--- src/rtl/div_metrics_pkg.sv ---
// Shared definitions for the divider error-metric collector: FSM states,
// default widths and the saturating add used by every accumulator.
package div_metrics_pkg;

  typedef enum logic [1:0] {
    ST_IDLE  = 2'd0,
    ST_RUN   = 2'd1,
    ST_DRAIN = 2'd2,
    ST_DONE  = 2'd3
  } state_t;

  localparam int DEF_W     = 8;
  localparam int DEF_CNT_W = 16;
  localparam int DEF_ACC_W = 40;

  // Adds two values (both already below 2**width) and clamps the sum at
  // 2**width-1. Bit 64 of the result is the saturation flag, bits 63:0 the
  // clamped sum. Valid for width 1..63.
  function automatic logic [64:0] sat_add(input logic [63:0] a,
                                          input logic [63:0] b,
                                          input int unsigned width);
    logic [64:0] sum;
    logic [63:0] lim;
    sum = {1'b0, a} + {1'b0, b};
    lim = 64'((65'd1 << width) - 65'd1);
    if (sum > {1'b0, lim}) begin
      return {1'b1, lim};
    end
    return {1'b0, sum[63:0]};
  endfunction

endpackage

--- src/rtl/div_err_stage.sv ---
// Registered first pipeline stage: magnitude of the difference of one value
// pair plus inequality flags for two value pairs.
module div_err_stage #(
  parameter int W = 8
) (
  input  logic         clk,
  input  logic         rst_n,
  input  logic         in_valid,
  input  logic [W-1:0] a_exact,
  input  logic [W-1:0] a_approx,
  input  logic [W-1:0] b_exact,
  input  logic [W-1:0] b_approx,
  output logic         out_valid,
  output logic [W-1:0] abs_diff,
  output logic         a_neq,
  output logic         b_neq
);

  logic signed [W:0] diff;
  logic [W-1:0]      mag;

  // Signed difference in W+1 bits; its magnitude always fits in W bits.
  always_comb begin
    diff = $signed({1'b0, a_exact}) - $signed({1'b0, a_approx});
    mag  = diff[W] ? W'(-diff) : W'(diff);
  end

  // Stage register; data only moves when a sample enters.
  always_ff @(posedge clk or negedge rst_n) begin
    if (!rst_n) begin
      out_valid <= 1'b0;
      abs_diff  <= '0;
      a_neq     <= 1'b0;
      b_neq     <= 1'b0;
    end else begin
      out_valid <= in_valid;
      if (in_valid) begin
        abs_diff <= mag;
        a_neq    <= (a_exact != a_approx);
        b_neq    <= (b_exact != b_approx);
      end
    end
  end

endmodule

--- src/rtl/div_err_accum.sv ---
// Error-metric collector for approximate dividers. Over a run of N samples it
// accumulates squared and absolute quotient error, the maximum absolute error
// and quotient/remainder mismatch counts, saturating every figure.
//
// Handshake: a sample transfers on a rising edge where in_valid and in_ready
// are both high; in_ready depends only on registered state, in_valid must not
// depend on in_ready, and the sample fields are ignored when in_valid is low.
//
// Pipeline: S1 (div_err_stage) captures |q diff| and the flags on the
// handshake edge k; a product register forms the square at k+1; the
// accumulators update at k+2. Nothing in the pipeline stalls.
module div_err_accum
  import div_metrics_pkg::*;
#(
  parameter int W     = DEF_W,
  parameter int CNT_W = DEF_CNT_W,
  parameter int ACC_W = DEF_ACC_W
) (
  input  logic             clk,
  input  logic             rst_n,
  input  logic             start,
  input  logic [CNT_W-1:0] num_samples,
  input  logic             in_valid,
  output logic             in_ready,
  input  logic [W-1:0]     q_exact,
  input  logic [W-1:0]     q_approx,
  input  logic [W-1:0]     r_exact,
  input  logic [W-1:0]     r_approx,
  output logic             busy,
  output logic             done,
  output logic [ACC_W-1:0] sum_sq_err,
  output logic [ACC_W-1:0] sum_abs_err,
  output logic [W-1:0]     max_abs_err,
  output logic [CNT_W-1:0] q_mismatch,
  output logic [CNT_W-1:0] r_mismatch,
  output logic             overflow,
  output logic [1:0]       state_dbg
);

  state_t           state, state_nx;
  logic             done_nx;
  logic [CNT_W-1:0] n_q, accepted;
  logic             take, start_ok, last_take;

  logic             s1_valid, s1_qneq, s1_rneq;
  logic [W-1:0]     s1_abs;
  logic             s2_valid, s2_qneq, s2_rneq;
  logic [W-1:0]     s2_abs;
  logic [2*W-1:0]   s2_sq;

  logic [64:0]      sq_res, abs_res, qm_res, rm_res;
  logic             sq_hit, abs_hit, qm_hit, rm_hit;

  assign state_dbg = state;
  assign in_ready  = (state == ST_RUN) && (accepted < n_q);
  assign busy      = (state == ST_RUN) || (state == ST_DRAIN);
  assign take      = in_valid && in_ready;
  assign start_ok  = start && ((state == ST_IDLE) || (state == ST_DONE));
  assign last_take = take && (CNT_W'(accepted + 1'b1) == n_q);

  // Next-state and done-pulse decode.
  always_comb begin
    state_nx = state;
    done_nx  = 1'b0;
    case (state)
      ST_IDLE, ST_DONE: begin
        if (start_ok) begin
          if (num_samples == '0) begin
            state_nx = ST_DONE;
            done_nx  = 1'b1;
          end else begin
            state_nx = ST_RUN;
          end
        end
      end
      ST_RUN: begin
        if (last_take) state_nx = ST_DRAIN;
      end
      ST_DRAIN: begin
        // With S1 empty, only the last sample is left in the product
        // register and it lands in the accumulators on this edge.
        if (!s1_valid) begin
          state_nx = ST_DONE;
          done_nx  = 1'b1;
        end
      end
      default: state_nx = ST_IDLE;
    endcase
  end

  // State register and registered done pulse.
  always_ff @(posedge clk or negedge rst_n) begin
    if (!rst_n) begin
      state <= ST_IDLE;
      done  <= 1'b0;
    end else begin
      state <= state_nx;
      done  <= done_nx;
    end
  end

  // Run length latch and accepted-sample counter.
  always_ff @(posedge clk or negedge rst_n) begin
    if (!rst_n) begin
      n_q      <= '0;
      accepted <= '0;
    end else if (start_ok) begin
      n_q      <= num_samples;
      accepted <= '0;
    end else if (take) begin
      accepted <= accepted + 1'b1;
    end
  end

  div_err_stage #(.W(W)) u_s1 (
    .clk       (clk),
    .rst_n     (rst_n),
    .in_valid  (take),
    .a_exact   (q_exact),
    .a_approx  (q_approx),
    .b_exact   (r_exact),
    .b_approx  (r_approx),
    .out_valid (s1_valid),
    .abs_diff  (s1_abs),
    .a_neq     (s1_qneq),
    .b_neq     (s1_rneq)
  );

  // Product register: square of the S1 magnitude, carried with its flags.
  always_ff @(posedge clk or negedge rst_n) begin
    if (!rst_n) begin
      s2_valid <= 1'b0;
      s2_sq    <= '0;
      s2_abs   <= '0;
      s2_qneq  <= 1'b0;
      s2_rneq  <= 1'b0;
    end else begin
      s2_valid <= s1_valid;
      if (s1_valid) begin
        s2_sq   <= (2*W)'(s1_abs) * (2*W)'(s1_abs);
        s2_abs  <= s1_abs;
        s2_qneq <= s1_qneq;
        s2_rneq <= s1_rneq;
      end
    end
  end

  // Saturating sums. The clamped result never has bits set above the
  // accumulator width, so OR-ing them into the hit flag changes nothing.
  always_comb begin
    sq_res  = sat_add(64'(sum_sq_err),  64'(s2_sq),   ACC_W);
    abs_res = sat_add(64'(sum_abs_err), 64'(s2_abs),  ACC_W);
    qm_res  = sat_add(64'(q_mismatch),  64'(s2_qneq), CNT_W);
    rm_res  = sat_add(64'(r_mismatch),  64'(s2_rneq), CNT_W);
    sq_hit  = sq_res[64]  | (|sq_res[63:ACC_W]);
    abs_hit = abs_res[64] | (|abs_res[63:ACC_W]);
    qm_hit  = qm_res[64]  | (|qm_res[63:CNT_W]);
    rm_hit  = rm_res[64]  | (|rm_res[63:CNT_W]);
  end

  // Accumulators: cleared by an accepted start, updated per drained sample.
  always_ff @(posedge clk or negedge rst_n) begin
    if (!rst_n) begin
      sum_sq_err  <= '0;
      sum_abs_err <= '0;
      max_abs_err <= '0;
      q_mismatch  <= '0;
      r_mismatch  <= '0;
      overflow    <= 1'b0;
    end else if (start_ok) begin
      sum_sq_err  <= '0;
      sum_abs_err <= '0;
      max_abs_err <= '0;
      q_mismatch  <= '0;
      r_mismatch  <= '0;
      overflow    <= 1'b0;
    end else if (s2_valid) begin
      sum_sq_err  <= sq_res[ACC_W-1:0];
      sum_abs_err <= abs_res[ACC_W-1:0];
      q_mismatch  <= qm_res[CNT_W-1:0];
      r_mismatch  <= rm_res[CNT_W-1:0];
      if (s2_abs > max_abs_err) max_abs_err <= s2_abs;
      if (sq_hit || abs_hit || qm_hit || rm_hit) overflow <= 1'b1;
    end
  end

endmodule

--- config.mk ---
export PLATFORM = ihp-sg13g2
export DESIGN_NAME = div_err_accum
export DESIGN_NICKNAME = d
export VERILOG_FILES = /design/src/rtl/div_metrics_pkg.sv /design/src/rtl/div_err_stage.sv /design/src/rtl/div_err_accum.sv
export SDC_FILE = /design/constraint.sdc
export NUM_CORES = 1
export LEC_CHECK = 0
export ABC_CLOCK_PERIOD_IN_PS = 2540
export BUFFER_PORTS_ARGS = -buffer_cell sg13g2_buf_2
export CAP_MARGIN = 20
export CORE_MARGIN = 25
export CORE_UTILIZATION = 60
export CTS_BUF_LIST = sg13g2_buf_8
export CTS_CLUSTER_SIZE = 5
export DETAILED_ROUTE_END_ITERATION = 10
export HOLD_SLACK_MARGIN = 0.03
export PLACE_DENSITY = 0.86
export SYNTH_ARGS = -nofsm -noshare
export SYNTH_HDL_FRONTEND = slang
export SYNTH_SLANG_ARGS = --single-unit
--- constraint.sdc ---
create_clock -name clk -period 2.54 [get_ports clk]
set_input_delay 0 -clock clk [delete_from_list [all_inputs] [get_ports clk]]
set_output_delay 0 -clock clk [all_outputs]
set_load 0.1 [all_outputs]
==> results of run 1 <==
-- critical path, stage by stage (launching register included) --
cell and delay [ns]:
dfrbpq_1 0.29, nand2b_1 0.09, a221oi_1 0.18, nor3_1 0.07
o21ai_1 0.12, nand3_1 0.22, nor4_1 0.24, nor3_1 0.11
buf_2 0.14, buf_2 0.15, buf_1 0.10, nor3_1 0.11
dlygate4sd3_1 0.40, a21oi_1 0.03
-- layer usage --
| metal | vias up | track usage | share of wire |
|---|---|---|---|
| Metal4 | 10 | 0.00405 | 0.061 |
| Metal2 | 5869 | 0.272 | 0.50 |
| Metal1 | 6213 | - | - |
| Metal3 | 517 | 0.170 | 0.44 |
| Metal5 | - | 0 | 0.00031 |
-- power groups by stage --
| stage | clock, µW | sequential, µW | combinational [µW] |
|---|---|---|---|
| 3_5_place_dp | 0 | 6960 | 9160 |
| 6_report | 2290 | 6960 | 9320 |
| 2_1_floorplan | 0 | 9360 | 4640 |
| 5_1_grt | 2420 | 7100 | 10000 |
| 4_1_cts | 2270 | 6940 | 9240 |
| 3_3_place_gp | 0 | 6910 | 8960 |
-- cell usage after synthesis --
library cell,n
nor4_1,18
mux2_1,27
nand3b_1,7
nor3_2,3
a21o_1,12
buf_1,115
nand3_1,53
buf_2,14
nor2b_2,3
a21oi_2,1
xor2_1,41
nor2b_1,29
o21ai_1,169
and3_1,22
and2_2,1
nor4_2,1
nor2_2,3
a21oi_1,146
buf_4,3
xnor2_1,62
nor2_1,155
a22oi_1,26
or2_1,14
a221oi_1,72
inv_1,87
and2_1,65
and4_2,2
or4_1,1
or3_1,3
nand2b_1,35
nand4_1,23
nand2_1,113
and4_1,15
nand2_2,1
nor3_1,60
dfrbpq_1,192
-- stage by stage --
step	worst slack [ns]	instances	hold WS (ns)	total power, µW	area (µm²)
after detailed placement	0.299	1773	0.188	16100	24400
after global placement	0.389	1773	0.185	15900	24400
after floorplan	0.0454	1594	0.0956	14000	22800
after global routing	0.00377	1847	0.0464	19500	25900
after CTS	0.102	1847	0.0307	18500	25900
final	0.130	1847	0.0462	18600	25900
-- how the worst max path moves through the flow --
stage | startpoint | to | slack [ns] | depth (start not counted)
4_1_cts | accepted[1]$_DFFE_PN0P_ | u_s1.abs_diff[0]$_DFFE_PN0P_ | 0.10 | 13
2_1_floorplan | sum_abs_err[10]$_DFFE_PN0P_ | sum_abs_err[5]$_DFFE_PN0P_ | 0.05 | 13
5_1_grt | n_q[13]$_DFFE_PN0P_ | u_s1.abs_diff[0]$_DFFE_PN0P_ | 0.004 | 13
3_3_place_gp | sum_abs_err[12]$_DFFE_PN0P_ | sum_abs_err[26]$_DFFE_PN0P_ | 0.39 | 12
6_report | n_q[13]$_DFFE_PN0P_ | u_s1.abs_diff[0]$_DFFE_PN0P_ | 0.13 | 13
3_5_place_dp | sum_sq_err[20]$_DFFE_PN0P_ | sum_sq_err[11]$_DFFE_PN0P_ | 0.30 | 11
-- logic make-up (layout without fill, tap and decap cells) --
logic type,after synthesis,in the layout,synth area share
AO/OA/AOI/OAI,426,426,0.191
XOR/XNOR,103,103,0.0657
buffers and inverters,219,472,0.0649
flip-flops,192,192,0.413
multiplexers,27,27,0.0215
AND/OR/NAND/NOR,627,627,0.244
-- registers in the layout, indices dropped and copies added, names as in the netlist --
signal / count
s2_abs: 8
s2_sq: 14
s2_valid: 1
sum_abs_err: 40
u_s1.out_valid: 1
u_s1.a_neq: 1
s2_qneq: 1
u_s1.abs_diff: 8
n_q: 16
u_s1.b_neq: 1
overflow: 1
s2_rneq: 1
max_abs_err: 8
done: 1
sum_sq_err: 40
state_dbg: 2
r_mismatch: 16
accepted: 16
q_mismatch: 16
-- cell type report --
class                   count  area, µm²
repair buffers            336       3000
fillers                  1786      11500
flip-flops and latches    192       9410
inverters                  87        474
multi-input cells        1183      11900
clock buffers              49       1160
-- repair_timing --
action / in CTS / in global routing
hold endpoints to repair: 27 / 0
endpoints found under the setup margin: 0 / 2
hold buffers: 25 / 0
gates resized for setup: 0 / 2
==> reports/metrics.cfg, run 1 <==
[run_status]
status=complete, but fails checks
violations=max-fanout violations

[cts]
cts_tree=done
cts-root-buf=buf_8
cts_made_buffers=49
cts_setup_buffers=0
clock_path_buffers=3
clk_latency_ns=0.32
htreeDepth=5
clk_pin_slew_ns=0.03
cts_num_sinks=192

[power_and_ir_drop]
switching_share=0.456
internal-power_uw=10100
p_leak_uw=0.878
vdd_drop_max_mv=17.5
p_seq_frac=0.375
power_density_nw_per_um2=716
p_sw_uw=8470
pwr-share-comb=0.502
clkPwrFrac=0.123

[floorplanning]
die_w_um=245
core-area_um2=37400
die_h_um=245
placement_rows=51
die_area_um2=59900
start_util=0.609
tap_cells=0
ios=178

[sta]
finalCritPeriodShare=0.949
maxSlewViolCount=0
slew_headroom=0.822
rsz0062_at_grt=no
finClkSkew_ns=0.0127
worstMarginPinSlew_ns=0.447
finalSetupViolCount=0
fmax_mhz=415
hold_violations=0
drv_fanout=1
finalSetupTns_ns=0
min_period_ns=2.41

[routing]
wl_metal4_mm=3.13
wl_metal2_mm=25.4
drt_pass1_iterations=5
drc_errors=0
antenna_left=0
dr.first_iter.drc_count=1109
vias=12600
wire_per_inst_um=27.7
drt_wl_total_mm=51.2
detail_route.vias_per_cell=6.83
wl_metal3_mm=22.6

[grt]
gr-total-overflow=0
antenna_found_initial=0
grt_use_total=0.109
grt_pass1_wl_mm=79.7
grt_pass1_vias=11900
grt_max_degree=17

[min_path]
min_to=u_s1.abs_diff[2]$_DFFE_PN0P_
hold_class=input port to register
hold_depth=4
hold_start=q_approx[2]

[finish]
area_growth_pct=13.8
mostFrequentLayoutCell=dfrbpq_1
diodes=0
drive_above_1_share=0.135
fin_util=0.693
final_cell_mix=192 x dfrbpq_1, 185 x buf_2, 169 x o21ai_1
nNetsFinal=1901

[place]
gp_congestion=0.559
dp_hpwl_mm=39.1
port_buffers=177

[logic_synthesis]
ys_seq_area_frac=0.413
yosys.area.top_type_share=0.413
syn-num-nets=1646
syn_area_um2=22800
synth_area_leaders=dfrbpq_1 41%, o21ai_1 6.7%, a21oi_1 5.8%
yosys_register_bits=192
synth_cell_types=36
yosys.area.top_type=dfrbpq_1
yosys_warnings=1
synth_cells=1594
avgSynthCellArea_um2=14.3

[worst_setup_path]
worstReg2RegEnd=u_s1.abs_diff[0]$_DFFE_PN0P_
critPathArrivalTime_ns=2.59
worstPathMaxFanout=8
worst_ep_required_time_ns=2.72
startpoint_type=register
r2r_cells=13
worst-setup-path-type=register to register
r2r_setup_slack_ns=0.13
cp-end-kind=register
worstReg2RegStart=n_q[13]$_DFFE_PN0P_

[flow_run]
max-cap-violations=0

Power figures use the tool's default switching activity.
==> run 2: changes to the inputs <==
CELL_PAD_IN_SITES_DETAIL_PLACEMENT = 1   (was not set)
CELL_PAD_IN_SITES_GLOBAL_PLACEMENT = 2   (was not set)
CORE_UTILIZATION = 38   (was 60)
PLACE_DENSITY = 0.85   (was 0.86)
==> run 2 against run 1 <==
  * Fmax is 3.9% higher
  * Routed wire length is 12% higher
  * First-iteration DRC count is 45% lower
  * Global-route usage is 2.3 points lower
  * Sequential share of layout area hardly changed
  * Die area is 45% higher
  * The run still ends with max-fanout violations unresolved
  * Final cell count is 0.16% higher
  * Clock skew is 0.0043 ns lower
  * Critical endpoint is now sum_abs_err[28]$_DFFE_PN0P_
==> reports/metrics.cfg, run 2 (synthesized netlist as in run 1, its figures left out) <==
[min_path]
hold_class=input port to register
hold_start=q_exact[7]

[finish]
nNetsFinal=1904  ; +0.16%
fillCellCount=4237  ; +140%
area_growth_pct=13.9  ; about the same
reg_top3=sum_abs_err (40), sum_sq_err (40)
ff_latch_area_um2=9410  ; unchanged
drive_above_1_share=0.131  ; -0.00346
mostFrequentLayoutCell=dfrbpq_1
diodes=0  ; unchanged
stdcell_count=1850  ; +0.16%
multi_input_area_um2=11900  ; unchanged
final_cell_mix=192 x dfrbpq_1, 179 x buf_2, 169 x o21ai_1

[cts]
clk_latency_ns=0.31  ; about the same
cts-root-buf=buf_8
cts_made_buffers=49  ; unchanged
cts_tree=done
clock_path_buffers=3  ; unchanged
htreeDepth=5  ; unchanged
clk_pin_slew_ns=0.03  ; about the same
cts_setup_buffers=0  ; unchanged
cts_num_sinks=192  ; unchanged

[worst_setup_path]
critPathArrivalTime_ns=2.49  ; -0.10 ns
startpoint=sum_abs_err[12]$_DFFE_PN0P_
startpoint_type=register
worstPathMaxFanout=7  ; -1
worstReg2RegStart=sum_abs_err[12]$_DFFE_PN0P_
r2r_setup_slack_ns=0.22  ; +0.09 ns
worst-setup-path-type=register to register
cp-end-kind=register
worst_ep_required_time_ns=2.71  ; about the same

[power_and_ir_drop]
power_density_nw_per_um2=720  ; +0.56%
p_leak_uw=2.03  ; +130%
vdd_drop_max_mv=8.34  ; -52%

[place]
dp_cells=1776  ; +0.17%
gp_congestion=0.551  ; -1.3%
port_buffers=177  ; unchanged
dp_hpwl_mm=45.6  ; +17%

[routing]
dr.first_iter.drc_count=609  ; -45%
drt_pass1_iterations=4  ; -1
vias=12100  ; -4.2%
wire_per_inst_um=31.1  ; +12%
wl_metal2_mm=29.6  ; +16%
wl_metal3_mm=26.7  ; +18%
drc_errors=0  ; unchanged
wl_metal4_mm=1.18  ; -62%
detail_route.vias_per_cell=6.53  ; -4.3%
drt_wl_total_mm=57.5  ; +12%
antenna_left=0  ; unchanged

[run_status]
status=complete, but fails checks
violations=max-fanout violations

[floorplanning]
die_area_um2=86900  ; +45%
die_w_um=295  ; +20%
core-area_um2=59100  ; +58%
placement_rows=64  ; +25%
start_util=0.385  ; -0.224
die_h_um=295  ; +20%
tap_cells=0  ; unchanged
ios=178  ; unchanged

[grt]
grt_pass1_vias=12800  ; +7.4%
gr-total-overflow=0  ; unchanged
grt_max_degree=17  ; unchanged
grt_use_total=0.0858  ; -0.0230
antenna_found_initial=0  ; unchanged
grt_pass1_wl_mm=88.5  ; +11%

[sta]
hold_violations=0  ; unchanged
finalSetupViolCount=0  ; unchanged
finalCritPeriodShare=0.914  ; -0.0354
worstMarginPinSlew_ns=0.460  ; +0.0125 ns
rsz0062_at_grt=no
finClkSkew_ns=0.00836  ; -0.00434 ns
maxSlewViolCount=0  ; unchanged
drv_fanout=1  ; unchanged
finalSetupTns_ns=0  ; unchanged
slew_headroom=0.817  ; -0.00498
fmax_mhz=431  ; +3.9%
min_period_ns=2.32  ; -0.0899 ns

[flow_run]
max-cap-violations=0  ; unchanged

run 2: worst max-delay path, stage by stage (launching register included):
cell      delay (ns)
dfrbpq_1        0.22
nand4_1         0.25
nor3_2          0.22
and4_2          0.25
and4_2          0.21
and2_2          0.13
nand3_1         0.11
buf_1           0.15
nor4_2          0.17
buf_1           0.22
nor2b_1         0.10
a221oi_1        0.14
run 2: final cells by class:
cell class	count	share of cell area
flip-flops and latches	192	0.363
inverters	87	0.0183
clock buffers	49	0.0446
multi-input cells	1183	0.458
repair buffers	339	0.116
run 2: final timing paths:
kind / end / cells after the start
worst max-delay path: sum_abs_err[28]$_DFFE_PN0P_ / 11
worst min-delay path: u_s1.abs_diff[7]$_DFFE_PN0P_ / 5
worst max register to register: sum_abs_err[28]$_DFFE_PN0P_ / 11
worst min register to register: sum_abs_err[20]$_DFFE_PN0P_ / 2
max in group asynchronous: sum_sq_err[32]$_DFFE_PN0P_ / 4
min in group asynchronous: q_mismatch[9]$_DFFE_PN0P_ / 2
run 2: layer usage:
layer	up-vias	global-route usage	part of all wire
Metal1	6218	-	-
Metal2	5706	0.205	0.52
Metal3	156	0.143	0.46
Metal4	2	0.00184	0.020
Metal5	-	0	0.000087
run 2: report_power, final:
part,internal (µW),total [µW],switching (µW)
combinational,2750,9450,6700
clock,1410,2290,874
sequential,5910,6940,1030
run 2: what timing repair did:
action                     CTS  global route
setup endpoints to repair    0             1
hold endpoints to repair    22             0
hold buffers                25             0
resized for setup            0             0
run 2: metrics by stage:
step           worst slack (ns)  hold slack (ns)  area, µm²  total power (µW)  utilization
3_5_place_dp              0.245            0.180      24400             16400        0.412
5_1_grt                 0.00163           0.0547      25900             19800        0.439
3_3_place_gp              0.292            0.177      24400             16200        0.412
6_report                  0.220           0.0446      25900             18700        0.439
2_1_floorplan            0.0454           0.0956      22800             14000            -
4_1_cts                   0.231           0.0359      25900             18800        0.439
